File: src/rtl/stream_source.sv
// Valid/ready stream transmitter: on start, emits len beats of an incrementing or
// 8-bit LFSR pattern, with optional idle gaps between beats, under full backpressure.
module stream_source #(
  parameter int DATA_W = 8,
  parameter int LEN_W  = 8
) (
  input  logic              clk,
  input  logic              rst_n,
  input  logic              start,
  input  logic [LEN_W-1:0]  len,
  input  logic [DATA_W-1:0] seed,
  input  logic              mode,
  input  logic [3:0]        gap,
  output logic              out_valid,
  input  logic              out_ready,
  output logic [DATA_W-1:0] out_data,
  output logic              busy,
  output logic              done,
  output logic [LEN_W-1:0]  beat_count
);

  typedef enum logic [1:0] {IDLE, SEND, GAP, DONE} state_t;

  // The LFSR taps are only meaningful for byte-wide data; other widths count up.
  localparam bit LFSR_OK = (DATA_W == 8);

  state_t            state;
  logic [LEN_W-1:0]  len_q;
  logic              mode_q;
  logic [3:0]        gap_q;
  logic [3:0]        gap_cnt;
  logic [DATA_W-1:0] first_value;
  logic              last_beat;

  function automatic logic [DATA_W-1:0] next_value(input logic [DATA_W-1:0] d,
                                                   input logic              lfsr);
    logic [7:0] b;
    b = 8'(d);
    if (lfsr && LFSR_OK)
      return DATA_W'({b[6:0], b[7] ^ b[5] ^ b[4] ^ b[3]});
    else
      return d + DATA_W'(1);
  endfunction

  // An all-zero LFSR state would lock up, so a zero seed starts the sequence at 1.
  assign first_value = (mode && LFSR_OK && seed == '0) ? DATA_W'(1) : seed;
  // Only reached in SEND, where len_q is non-zero, so the subtraction cannot wrap.
  assign last_beat   = (beat_count == len_q - LEN_W'(1));

  // NOTE: every piece of state, outputs included, lives in this one clocked block with
  // non-blocking assignments; out_valid is therefore never a combinational function of
  // out_ready, and all registers see consistent pre-edge values.
  always_ff @(posedge clk) begin
    if (!rst_n) begin
      state      <= IDLE;
      out_valid  <= 1'b0;
      out_data   <= '0;
      busy       <= 1'b0;
      done       <= 1'b0;
      beat_count <= '0;
      len_q      <= '0;
      mode_q     <= 1'b0;
      gap_q      <= '0;
      gap_cnt    <= '0;
    end else begin
      done <= 1'b0;
      case (state)
        IDLE: begin
          if (start) begin
            len_q      <= len;
            mode_q     <= mode;
            gap_q      <= gap;
            beat_count <= '0;
            if (len != '0) begin
              out_data  <= first_value;
              out_valid <= 1'b1;
              busy      <= 1'b1;
              state     <= SEND;
            end else begin
              done  <= 1'b1;
              state <= DONE;
            end
          end
        end

        SEND: begin
          // out_valid is always high here, so out_ready alone marks a handshake.
          if (out_ready) begin
            beat_count <= beat_count + LEN_W'(1);
            if (last_beat) begin
              out_valid <= 1'b0;
              busy      <= 1'b0;
              done      <= 1'b1;
              state     <= DONE;
            end else begin
              out_data <= next_value(out_data, mode_q);
              if (gap_q != '0) begin
                out_valid <= 1'b0;
                gap_cnt   <= gap_q;
                state     <= GAP;
              end
            end
          end
        end

        GAP: begin
          gap_cnt <= gap_cnt - 4'd1;
          if (gap_cnt == 4'd1) begin
            out_valid <= 1'b1;
            state     <= SEND;
          end
        end

        DONE: state <= IDLE;

        default: state <= IDLE;
      endcase
    end
  end

endmodule

File: config.mk
export PLATFORM = ihp-sg13g2
export DESIGN_NAME = stream_source
export DESIGN_NICKNAME = d
export VERILOG_FILES = /design/src/rtl/stream_source.sv
export SDC_FILE = /design/constraint.sdc
export NUM_CORES = 1
export LEC_CHECK = 0
export BUFFER_PORTS_ARGS = -buffer_cell sg13g2_buf_4
export CAP_MARGIN = 20
export CORE_MARGIN = 24
export CORE_UTILIZATION = 45
export DETAILED_ROUTE_END_ITERATION = 8
export PLACE_DENSITY_LB_ADDON = 0.12
export SYNTH_ARGS = -nofsm -noshare
export SYNTH_HDL_FRONTEND = slang
export SYNTH_SLANG_ARGS = --single-unit
File: constraint.sdc
create_clock -name clk -period 1.3 [get_ports clk]
set_clock_uncertainty 0.2 [all_clocks]
set_input_delay 0.26 -clock clk [delete_from_list [all_inputs] [get_ports clk]]
set_output_delay 0.26 -clock clk [all_outputs]
set_load 0.01 [all_outputs]
==> results of run 1 <==
cells in the mapped netlist:
master,number
inv_1,11
nor3_2,1
nand3b_1,2
tiehi,1
xnor2_1,9
and2_1,15
a221oi_1,2
a21o_1,6
nor2b_1,10
buf_1,10
a21oi_1,34
dfrbpq_1,38
nand3_1,16
buf_2,2
xor2_1,6
buf_4,1
nand2b_1,4
nor2_1,29
or4_1,1
o21ai_1,18
nand2_1,33
or3_1,2
and4_1,3
or2_1,2
nor3_1,10
a22oi_1,5
mux2_1,15
nand4_1,5
and3_1,3
nor4_1,6
registers in the layout (all words and copies together), names as in the netlist, 2 cells and up:
signal      cells
out_data        8
gap_q           4
len_q           8
beat_count      8
state           2
gap_cnt         4
report_power, final:
part / total (mW) / internal, mW / switching (mW)
Sequential: 1.79 / 1.73 / 0.0605
Combinational: 0.837 / 0.429 / 0.408
Clock: 0.571 / 0.293 / 0.278
metal layers:
layer | up-vias | wire [um] | global-route usage
Metal1 | 1369 | - | -
Metal2 | 1062 | 4850 | 0.149
Metal3 | 40 | 4340 | 0.105
Metal4 | 0 | 234 | 0.00106
Metal5 | - | 0 | 0
path summary, 6_finish.rpt:
kind	start	to	slack, ps	depth (start not counted)
worst min-delay path	gap[3]	gap_q[3]	20	3
worst min register to register	out_valid	out_valid	120	2
worst max register to register	len_q[0]	out_data[0]	-250	7
worst max-delay path	len_q[0]	out_data[0]	-250	7
cell type report:
cell class	count	area, um^2
clock buffer	13	160
clock inverter	2	10.9
fill	523	3170
inverter	11	59.9
multi-input combinational	237	2450
sequential	38	1870
tie	38	276
timing repair buffer	128	1350
timing repair:
item,4_1_cts,5_1_grt
cloned,0,0
setup buffers,2,9
hold endpoints to repair,1,1
setup endpoints to repair,24,29
hold buffers,1,1
pin swaps,4,7
gates resized for setup,10,13
metrics by stage:
stage               total power [mW]  setup TNS [ps]  worst slack (ps)  hold slack, ps
floorplan                       2.28           -1430              -134            87.5
global placement                2.59           -3060              -205            98.5
detailed placement              2.60           -3610              -236            98.9
CTS                             3.20           -3070              -232            3.83
global route                    3.38           -5020              -344            2.85
finish                          3.20           -3430              -246            16.4
worst max-delay path, delay by kind of cell (launching register included):
kind | cells | cell delay, ps
buf+inv | 1 | 130
simple gates | 3 | 460
flops | 1 | 200
mux | 2 | 280
compound gates | 1 | 160
cells by family after synthesis:
group                  after synthesis  synth area share
AND/OR/NAND/NOR                    142             0.284
AO/OA/AOI/OAI                       65             0.143
flip-flops                          38             0.423
buffers and inverters               24            0.0375
XOR/XNOR                            15            0.0494
multiplexers                        15            0.0618
other                                1           0.00165
==> reports/qor.txt, run 1 <==
Result of the run: complete, but fails checks
Violations in the final reports: negative setup slack
Critical Path Source Type: flop
Crit Path Max Fanout: 8
Most area-hungry cell type in the Yosys netlist: dfrbpq_1
Transition time of the tightest slew-check pin: 200 ps
Endpoint required time on the critical path: 1210 ps
Peak per-stage delay on the critical path: 230 ps
Top library cells by usage in the layout, fill and taps aside: 68 x buf_1, 52 x buf_4, 38 x tiehi, 32 x dfrbpq_1, 30 x a21oi_1
Via count of the first global-routing pass: 2543
Worst max-slew margin expressed relative to the limit: 0.920
Power density over the cells: 518 nW/um^2
Post-synth top area share: 0.423
Ports: 44
Most area-consuming cells after synthesis: dfrbpq_1 42%, a21oi_1 7.0%, mux2_1 6.2%
Largest net degree at the start of global routing: 9
Cell count after placement: 439
Count of non-filler cells in the finished layout: 467
Post-DR wirelength/cell: 20.2 um
CTS buffer count: 9
Aggregate routed wire length: 9430 um
Clock insertion delay at the later pin of the skew report: 230 ps
Final period demand of the worst path: 1550 ps
Clock root buffer: buf_4
Die boundary height: 147 um
Clock tree from TritonCTS: built
Tapcell count: 0
Starting density of the core: 0.471
CP Cell Sequence: or4_1, nor3_2, mux2_1, nand4_1, o21ai_1, buf_8, mux2_1
Final antenna diode count: 0
Buffer depth of the longest clock path: 2
Via density per instance: 5.29
Detailed placement HPWL: 7650 um
Syn avg cell area: 14.7 um^2
Ratio of cells with drive above 1 in the final layout: 0.201
Final critical-path setup slack: -246 ps
Antenna-violating nets left: 0
Number of antenna violations at the first check in global routing: 0
Area of the die: 21600 um^2
Type of the worst min-delay path: input pin to flop
Slowest stage cell on the critical path: or4_1
Post-layout util: 0.661
Number of pins exceeding their max-slew limit in the final report: 0
Residual DRC count: 0
Global placement routability congestion: 0.521
Total of flip-flops plus latches after synthesis: 38
Most frequent standard cell in the layout excluding fill and tap cells: buf_1
Portion of the clock cycle consumed by the worst path in the final layout: 1.19
Count of input and output buffers: 43
Standby leakage power: 225 nW
Yosys synthesis warning count: 1
First-pass GRT wire length: 15300 um
Number of violations reported at the end of detailed-routing iteration 0: 196
Global route overflow: 0
Number of endpoints with negative hold slack in the final report: 0
Final setup violation count: 17
Synthesis-to-finish area growth: 40.2%
Clock transition at the registers of the reported paths: 40 ps
F_max: 647 MHz
Maximum capacitance violations: 0
Core area: 9340 um^2
Arrival @ worst endpoint: 1460 ps
H-tree level count: 3
Row count: 25
RSZ-0062 raised after global routing: true
Synth unique cells: 30
Overall Global Routing Usage: 0.0625
Worst-case vdd ir drop: 5200 uV
Horizontal die dimension: 147 um
Pre-antenna DRT Iters: 4
Count of mapped cells out of synthesis: 300
Placed instance area: 5800 um^2
Design Area, Final: 6180 um^2
Cell seen most often among critical-path stages: mux2_1
Number of max-fanout violations in the final report: 0
Type of element capturing the critical path: flop
Post-layout net count: 488
Clock sink total: 38
Critical path start-end classification: flop to flop
Part of the Yosys area used for sequential elements: 0.423
Total standard cell area after synthesis: 4410 um^2
DR vias: 2471
No activity file was read; power rests on OpenSTA's default activity.
==> inputs of run 2 (changes only) <==
Settings changed: PLACE_DENSITY from default to 0.78, PLACE_DENSITY_LB_ADDON 0.12 to default.
==> run 2 against run 1 <==
Net effect: the flow still finishes with violations (negative setup slack); clock power barely moved; worst setup slack about the same; count of clock-buffer cells in the layout unchanged; hold slack better by 50 ps; register-to-register slack hardly changed; sequential share of layout area is 0.17 points lower; utilization is 0.45 points higher; largest cell class unchanged.
==> reports/qor.txt, run 2 (synthesis gave the netlist of run 1 again) <==
Clock tree from TritonCTS: built
Via count of the first global-routing pass: 2557 (+0.55%)
Tapcell count: 0 (unchanged)
Maximum capacitance violations: 0 (unchanged)
Area of the die: 21600 um^2 (unchanged)
RSZ-0062 raised after global routing: true
Count of input and output buffers: 43 (unchanged)
Final period demand of the worst path: 1550 ps (-0.365 ps)
Post-layout util: 0.665 (+0.00447)
Top library cells by usage in the layout, fill and taps aside: 63 x buf_1, 55 x buf_4, 38 x tiehi, 31 x nand2_1, 31 x dfrbpq_1
Type of the worst min-delay path: input pin to flop
Clock sink total: 38 (unchanged)
Die boundary height: 147 um (unchanged)
Post-layout net count: 488 (unchanged)
Result of the run: complete, but fails checks
Clock insertion delay at the later pin of the skew report: 230 ps (about the same)
Aggregate routed wire length: 9700 um (+2.8%)
Type of element capturing the critical path: flop
Crit Path Max Fanout: 8 (unchanged)
Endpoint required time on the critical path: 1210 ps (about the same)
Arrival @ worst endpoint: 1460 ps (about the same)
Portion of the clock cycle consumed by the worst path in the final layout: 1.19 (about the same)
Critical Path Source Type: flop
Buffer depth of the longest clock path: 2 (unchanged)
Number of max-fanout violations in the final report: 0 (unchanged)
F_max: 647 MHz (about the same)
Largest net degree at the start of global routing: 9 (unchanged)
Pre-antenna DRT Iters: 5 (+1)
Combinational cell fraction of total power: 0.264 (+0.003)
Number of violations reported at the end of detailed-routing iteration 0: 211 (+7.7%)
Most frequent standard cell in the layout excluding fill and tap cells: buf_1
Global route overflow: 0 (unchanged)
Starting density of the core: 0.471 (unchanged)
Worst max-slew margin expressed relative to the limit: 0.924 (+0.00344)
Overall Global Routing Usage: 0.0633 (+0.000787)
Residual DRC count: 0 (unchanged)
Core area: 9340 um^2 (unchanged)
Sw Pwr: 0.758 mW (+1.5%)
Detailed placement HPWL: 7750 um (+1.4%)
Internal power component: 2.46 mW (+0.30%)
Share of total power consumed by net switching: 0.235 (+0.00211)
Filler cell count in the final layout: 496 (-5.2%)
Antenna-violating nets left: 0 (unchanged)
Hold slack final: 66.6 ps (+50.2 ps)
Sequential cell fraction of total power: 0.559 (about the same)
Post-DR wirelength/cell: 20.8 um (+2.8%)
Standby leakage power: 230 nW (+2.5%)
CTS buffer count: 9 (unchanged)
Critical path start-end classification: flop to flop
H-tree level count: 3 (unchanged)
Horizontal die dimension: 147 um (unchanged)
Final antenna diode count: 0 (unchanged)
Final critical-path setup slack: -245 ps (+0.365 ps)
Number of pins exceeding their max-slew limit in the final report: 0 (unchanged)
Clock transition at the registers of the reported paths: 40 ps (about the same)
Ports: 44 (unchanged)
Final setup violation count: 17 (unchanged)
Clock root buffer: buf_4
Row count: 25 (unchanged)
Global placement routability congestion: 0.550 (+5.7%)
First-pass GRT wire length: 15400 um (+0.80%)
Violations in the final reports: negative setup slack
Synthesis-to-finish area growth: 41.1%
DR vias: 2534 (+2.5%)
Number of antenna violations at the first check in global routing: 0 (unchanged)
Via density per instance: 5.43 (+2.5%)
Minimum setup slack after placement: -214 ps (+22.9 ps)
Total negative slack: -3440 ps (-11.0 ps)
Power density over the cells: 518 nW/um^2 (about the same)
Clock power share: 0.177 (about the same)
Top Registers: beat_count (8), len_q (8), out_data (8)
Transition time of the tightest slew-check pin: 191 ps (-8.64 ps)
Ratio of cells with drive above 1 in the final layout: 0.208 (+0.00642)
Number of endpoints with negative hold slack in the final report: 0 (unchanged)
Worst-case vdd ir drop: 9980 uV (+92%)
==> run 2: cell types whose count changed in the layout (fill, tap and decap cells not counted), moves of 2 or more <==
cell / previous run / this run
buf_1: 68 / 63
buf_4: 52 / 55
dlygate4sd3_1: 2 / 4
nand2_1: 29 / 31
nand2_2: 4 / 2
==> run 2: layout make-up <==
class | instances | area, um^2 | area share
repair buffers | 128 | 1390 | 0.224
flip-flops and latches | 38 | 1870 | 0.301
clock buffers | 13 | 160 | 0.0257
clock inverters | 2 | 10.9 | 0.00175
tie cells | 38 | 276 | 0.0444
multi-input cells | 237 | 2450 | 0.393
inverters | 11 | 59.9 | 0.00963
==> run 2: per-stage QoR <==
stage	cells	cell area [um^2]	power, mW
detailed placement	444	5860	2.62
CTS	464	6170	3.22
global placement	444	5860	2.60
finish	467	6220	3.22
global route	467	6220	3.38
floorplan	337	4700	2.28
==> run 2: per-layer routing <==
layer   up-vias  share of wire  wire length (um)  track usage
Metal5        -              0                 0            0
Metal4        0          0.030               294      0.00212
Metal3       54           0.43              4200       0.0967
Metal2     1112           0.54              5210        0.162
Metal1     1368              -                 -            -
==> run 2: worst max-delay path, stage by stage (launching register included) <==
cell and delay [ps]:
dfrbpq_2 200, or4_1 220, buf_1 80, mux2_1 140, nand4_1 130, o21ai_1 170
buf_8 130, mux2_1 160
==> run 2: timing repair <==
item | 4_1_cts | 5_1_grt
endpoints found under the setup margin | 20 | 28
endpoints found under the hold margin | 4 | 0
resized for setup | 13 | 11
hold buffers | 4 | 0
pin swaps | 8 | 8
setup buffers | 1 | 3
==> run 2: worst paths after layout <==
check	to	slack (ps)	from	depth (start not counted)
worst max-delay path	out_data[4]	-250	len_q[0]	7
worst max register to register	out_data[4]	-250	len_q[0]	7
worst min-delay path	len_q[5]	70	len[5]	4
worst min register to register	gap_q[0]	120	gap_q[0]	2
==> run 2: power by group through the flow <==
| stage | logic [mW] | registers (mW) | clock network [mW] |
|---|---|---|---|
| detailed placement | 0.806 | 1.81 | 0 |
| floorplan | 0.459 | 1.82 | 0 |
| global route | 0.935 | 1.81 | 0.636 |
| global placement | 0.786 | 1.81 | 0 |
| finish | 0.851 | 1.80 | 0.571 |
| CTS | 0.834 | 1.80 | 0.586 |
==> inputs of run 3 (changes only) <==
Settings changed: PLACE_DENSITY 0.78 to 0.75, SLEW_MARGIN from default to 10.
Clock period 1.3 ns to 1.9 ns, I/O delays scaled along.
==> run 3 against run 2 <==
Net effect: the flow now finishes without violations; via count decreased by 11%; register-to-register slack improved by 480 ps; die area unchanged; worst setup slack improved by 480 ps; cell count decreased by 14%; count of clock-buffer cells in the layout decreased by 4; first-iteration DRC count decreased by 41%; sequential share of layout area increased by 3.5 points; critical path type unchanged; largest power group unchanged.
==> reports/qor.txt, run 3 (synthesis gave the netlist of run 1 again) <==
Sw Pwr: 0.472 mW (-38%)
Final critical-path setup slack: 239 ps (+484 ps)
Crit Path Max Fanout: 8 (unchanged)
Type of the worst min-delay path: flop to flop
Detailed placement HPWL: 7060 um (-8.9%)
Portion of the clock cycle consumed by the worst path in the final layout: 0.874 (-0.314)
Slowest stage cell on the critical path: or4_1
F_max: 602 MHz (-7.0%)
Result of the run: completed
Overall power consumption: 2.07 mW (-36%)
Final setup violation count: 0 (-17)
Area of the die: 21600 um^2 (unchanged)
Die boundary height: 147 um (unchanged)
Number of pins exceeding their max-slew limit in the final report: 0 (unchanged)
Core area: 9340 um^2 (unchanged)
Hold slack final: 95.2 ps (+28.6 ps)
Transition time of the tightest slew-check pin: 205 ps (+13.7 ps)
Horizontal die dimension: 147 um (unchanged)
CP Cell Sequence: or4_1, nor3_2, mux2_1, nand4_1, buf_1, buf_1, o21ai_1, and3_1
Standby leakage power: 262 nW (+14%)
Final antenna diode count: 0 (unchanged)
Count of non-filler cells in the finished layout: 402 (-14%)
Cell count after placement: 390 (-12%)
Antenna-violating nets left: 0 (unchanged)
Critical Path Source Type: flop
Number of endpoints with negative hold slack in the final report: 0 (unchanged)
Residual DRC count: 0 (unchanged)
Placed instance area: 5360 um^2 (-8.5%)
Overall Global Routing Usage: 0.0572 (-0.00611)
Row count: 25 (unchanged)
Cell seen most often among critical-path stages: buf_1
First-pass GRT wire length: 14100 um (-8.6%)
Critical path start-end classification: flop to flop
Via density per instance: 5.61 (+3.3%)
CTS buffer count: 9 (unchanged)
Global placement routability congestion: 0.517 (-6.0%)
Maximum capacitance violations: 0 (unchanged)
H-tree level count: 3 (unchanged)
Type of element capturing the critical path: flop
Clock transition at the registers of the reported paths: 40 ps (about the same)
RSZ-0062 raised after global routing: false
Ratio of cells with drive above 1 in the final layout: 0.137 (-0.0709)
Count of input and output buffers: 43 (unchanged)
Clock sink total: 38 (unchanged)
Combinational cell fraction of total power: 0.228 (-0.036)
Number of violations reported at the end of detailed-routing iteration 0: 124 (-41%)
Clock tree from TritonCTS: built
Most frequent standard cell in the layout excluding fill and tap cells: buf_4
Minimum setup slack after placement: -17.4 ps (+196 ps)
Peak per-stage delay on the critical path: 260 ps (+40 ps)
Clock insertion delay at the later pin of the skew report: 220 ps (about the same)
Post-layout net count: 427 (-13%)
Number of antenna violations at the first check in global routing: 0 (unchanged)
Tapcell count: 0 (unchanged)
Clock power share: 0.172 (-0.005)
Starting density of the core: 0.471 (unchanged)
Pre-antenna DRT Iters: 4 (-1)
Worst max-slew margin expressed relative to the limit: 0.918 (-0.00547)
DR vias: 2254 (-11%)
Worst-case vdd ir drop: 3150 uV (-68%)
Power density over the cells: 374 nW/um^2 (-28%)
Top library cells by usage in the layout, fill and taps aside: 52 x buf_4, 38 x dfrbpq_1, 38 x tiehi, 34 x a21oi_1, 33 x nand2_1
Via count of the first global-routing pass: 2304 (-9.9%)
Number of max-fanout violations in the final report: 0 (unchanged)
Sequential cell fraction of total power: 0.599 (+0.040)
Share of total power consumed by net switching: 0.228 (-0.00708)
Post-DR wirelength/cell: 21.4 um (+2.9%)
Design Area, Final: 5530 um^2 (-11%)
Endpoint required time on the critical path: 1810 ps (+600 ps)
Top Registers: beat_count (8), len_q (8), out_data (8)
Ports: 44 (unchanged)
Final period demand of the worst path: 1660 ps (+116 ps)
Largest net degree at the start of global routing: 9 (unchanged)
Aggregate routed wire length: 8590 um (-11%)
Internal power component: 1.60 mW (-35%)
Synthesis-to-finish area growth: 25.5%
Arrival @ worst endpoint: 1570 ps (+110 ps)
Clock root buffer: buf_4
Global route overflow: 0 (unchanged)
Buffer depth of the longest clock path: 2 (unchanged)
run 3: worst max-delay path: cells and delay by family (launching register included):
family          cells  cell delay [ps]
flops               1              210
simple gates        4              610
buf+inv             2              280
compound gates      1              120
mux                 1              140
run 3: final cells by class:
| cell class | count | area (um^2) |
|---|---|---|
| fill | 542 | 3820 |
| multi-input combinational | 237 | 2370 |
| timing repair buffer | 67 | 816 |
| sequential | 38 | 1860 |
| inverter | 11 | 59.9 |
| tie | 38 | 276 |
| clock buffer | 9 | 131 |
| clock inverter | 2 | 10.9 |
run 3: repair_timing:
| item | in CTS | in global routing |
|---|---|---|
| resized for setup | 0 | 0 |
| setup buffers | 1 | 0 |
| setup endpoints to repair | 8 | 0 |
| hold buffers | 0 | 0 |
run 3: routing by layer:
layer | up-vias | GRT usage | wire length, um
Metal5 | - | 0 | 0
Metal1 | 1245 | - | -
Metal4 | 0 | 0 | 265
Metal3 | 40 | 0.0912 | 3890
Metal2 | 969 | 0.143 | 4440
run 3: metrics by stage:
| step | util | setup TNS (ps) |
|---|---|---|
| 6_report | 0.591 | 0 |
| 5_1_grt | 0.591 | 0 |
| 2_1_floorplan | - | 0 |
| 4_1_cts | 0.591 | 0 |
| 3_5_place_dp | 0.574 | -125 |
| 3_3_place_gp | 0.574 | 0 |
run 3: final timing paths:
| path | start | endpoint | slack (ps) | cells after the start |
|---|---|---|---|---|
| min | out_valid | out_valid | 100 | 2 |
| min reg2reg | out_valid | out_valid | 100 | 2 |
| max reg2reg | len_q[2] | done | 240 | 8 |
| max | len_q[2] | done | 240 | 8 |
run 3: power by group through the flow:
stage	registers (mW)	logic [mW]	clock network, mW
after floorplan	1.25	0.309	0
after global placement	1.25	0.455	0
after detailed placement	1.25	0.466	0
after CTS	1.24	0.475	0.371
after global routing	1.25	0.529	0.404
final	1.24	0.472	0.356
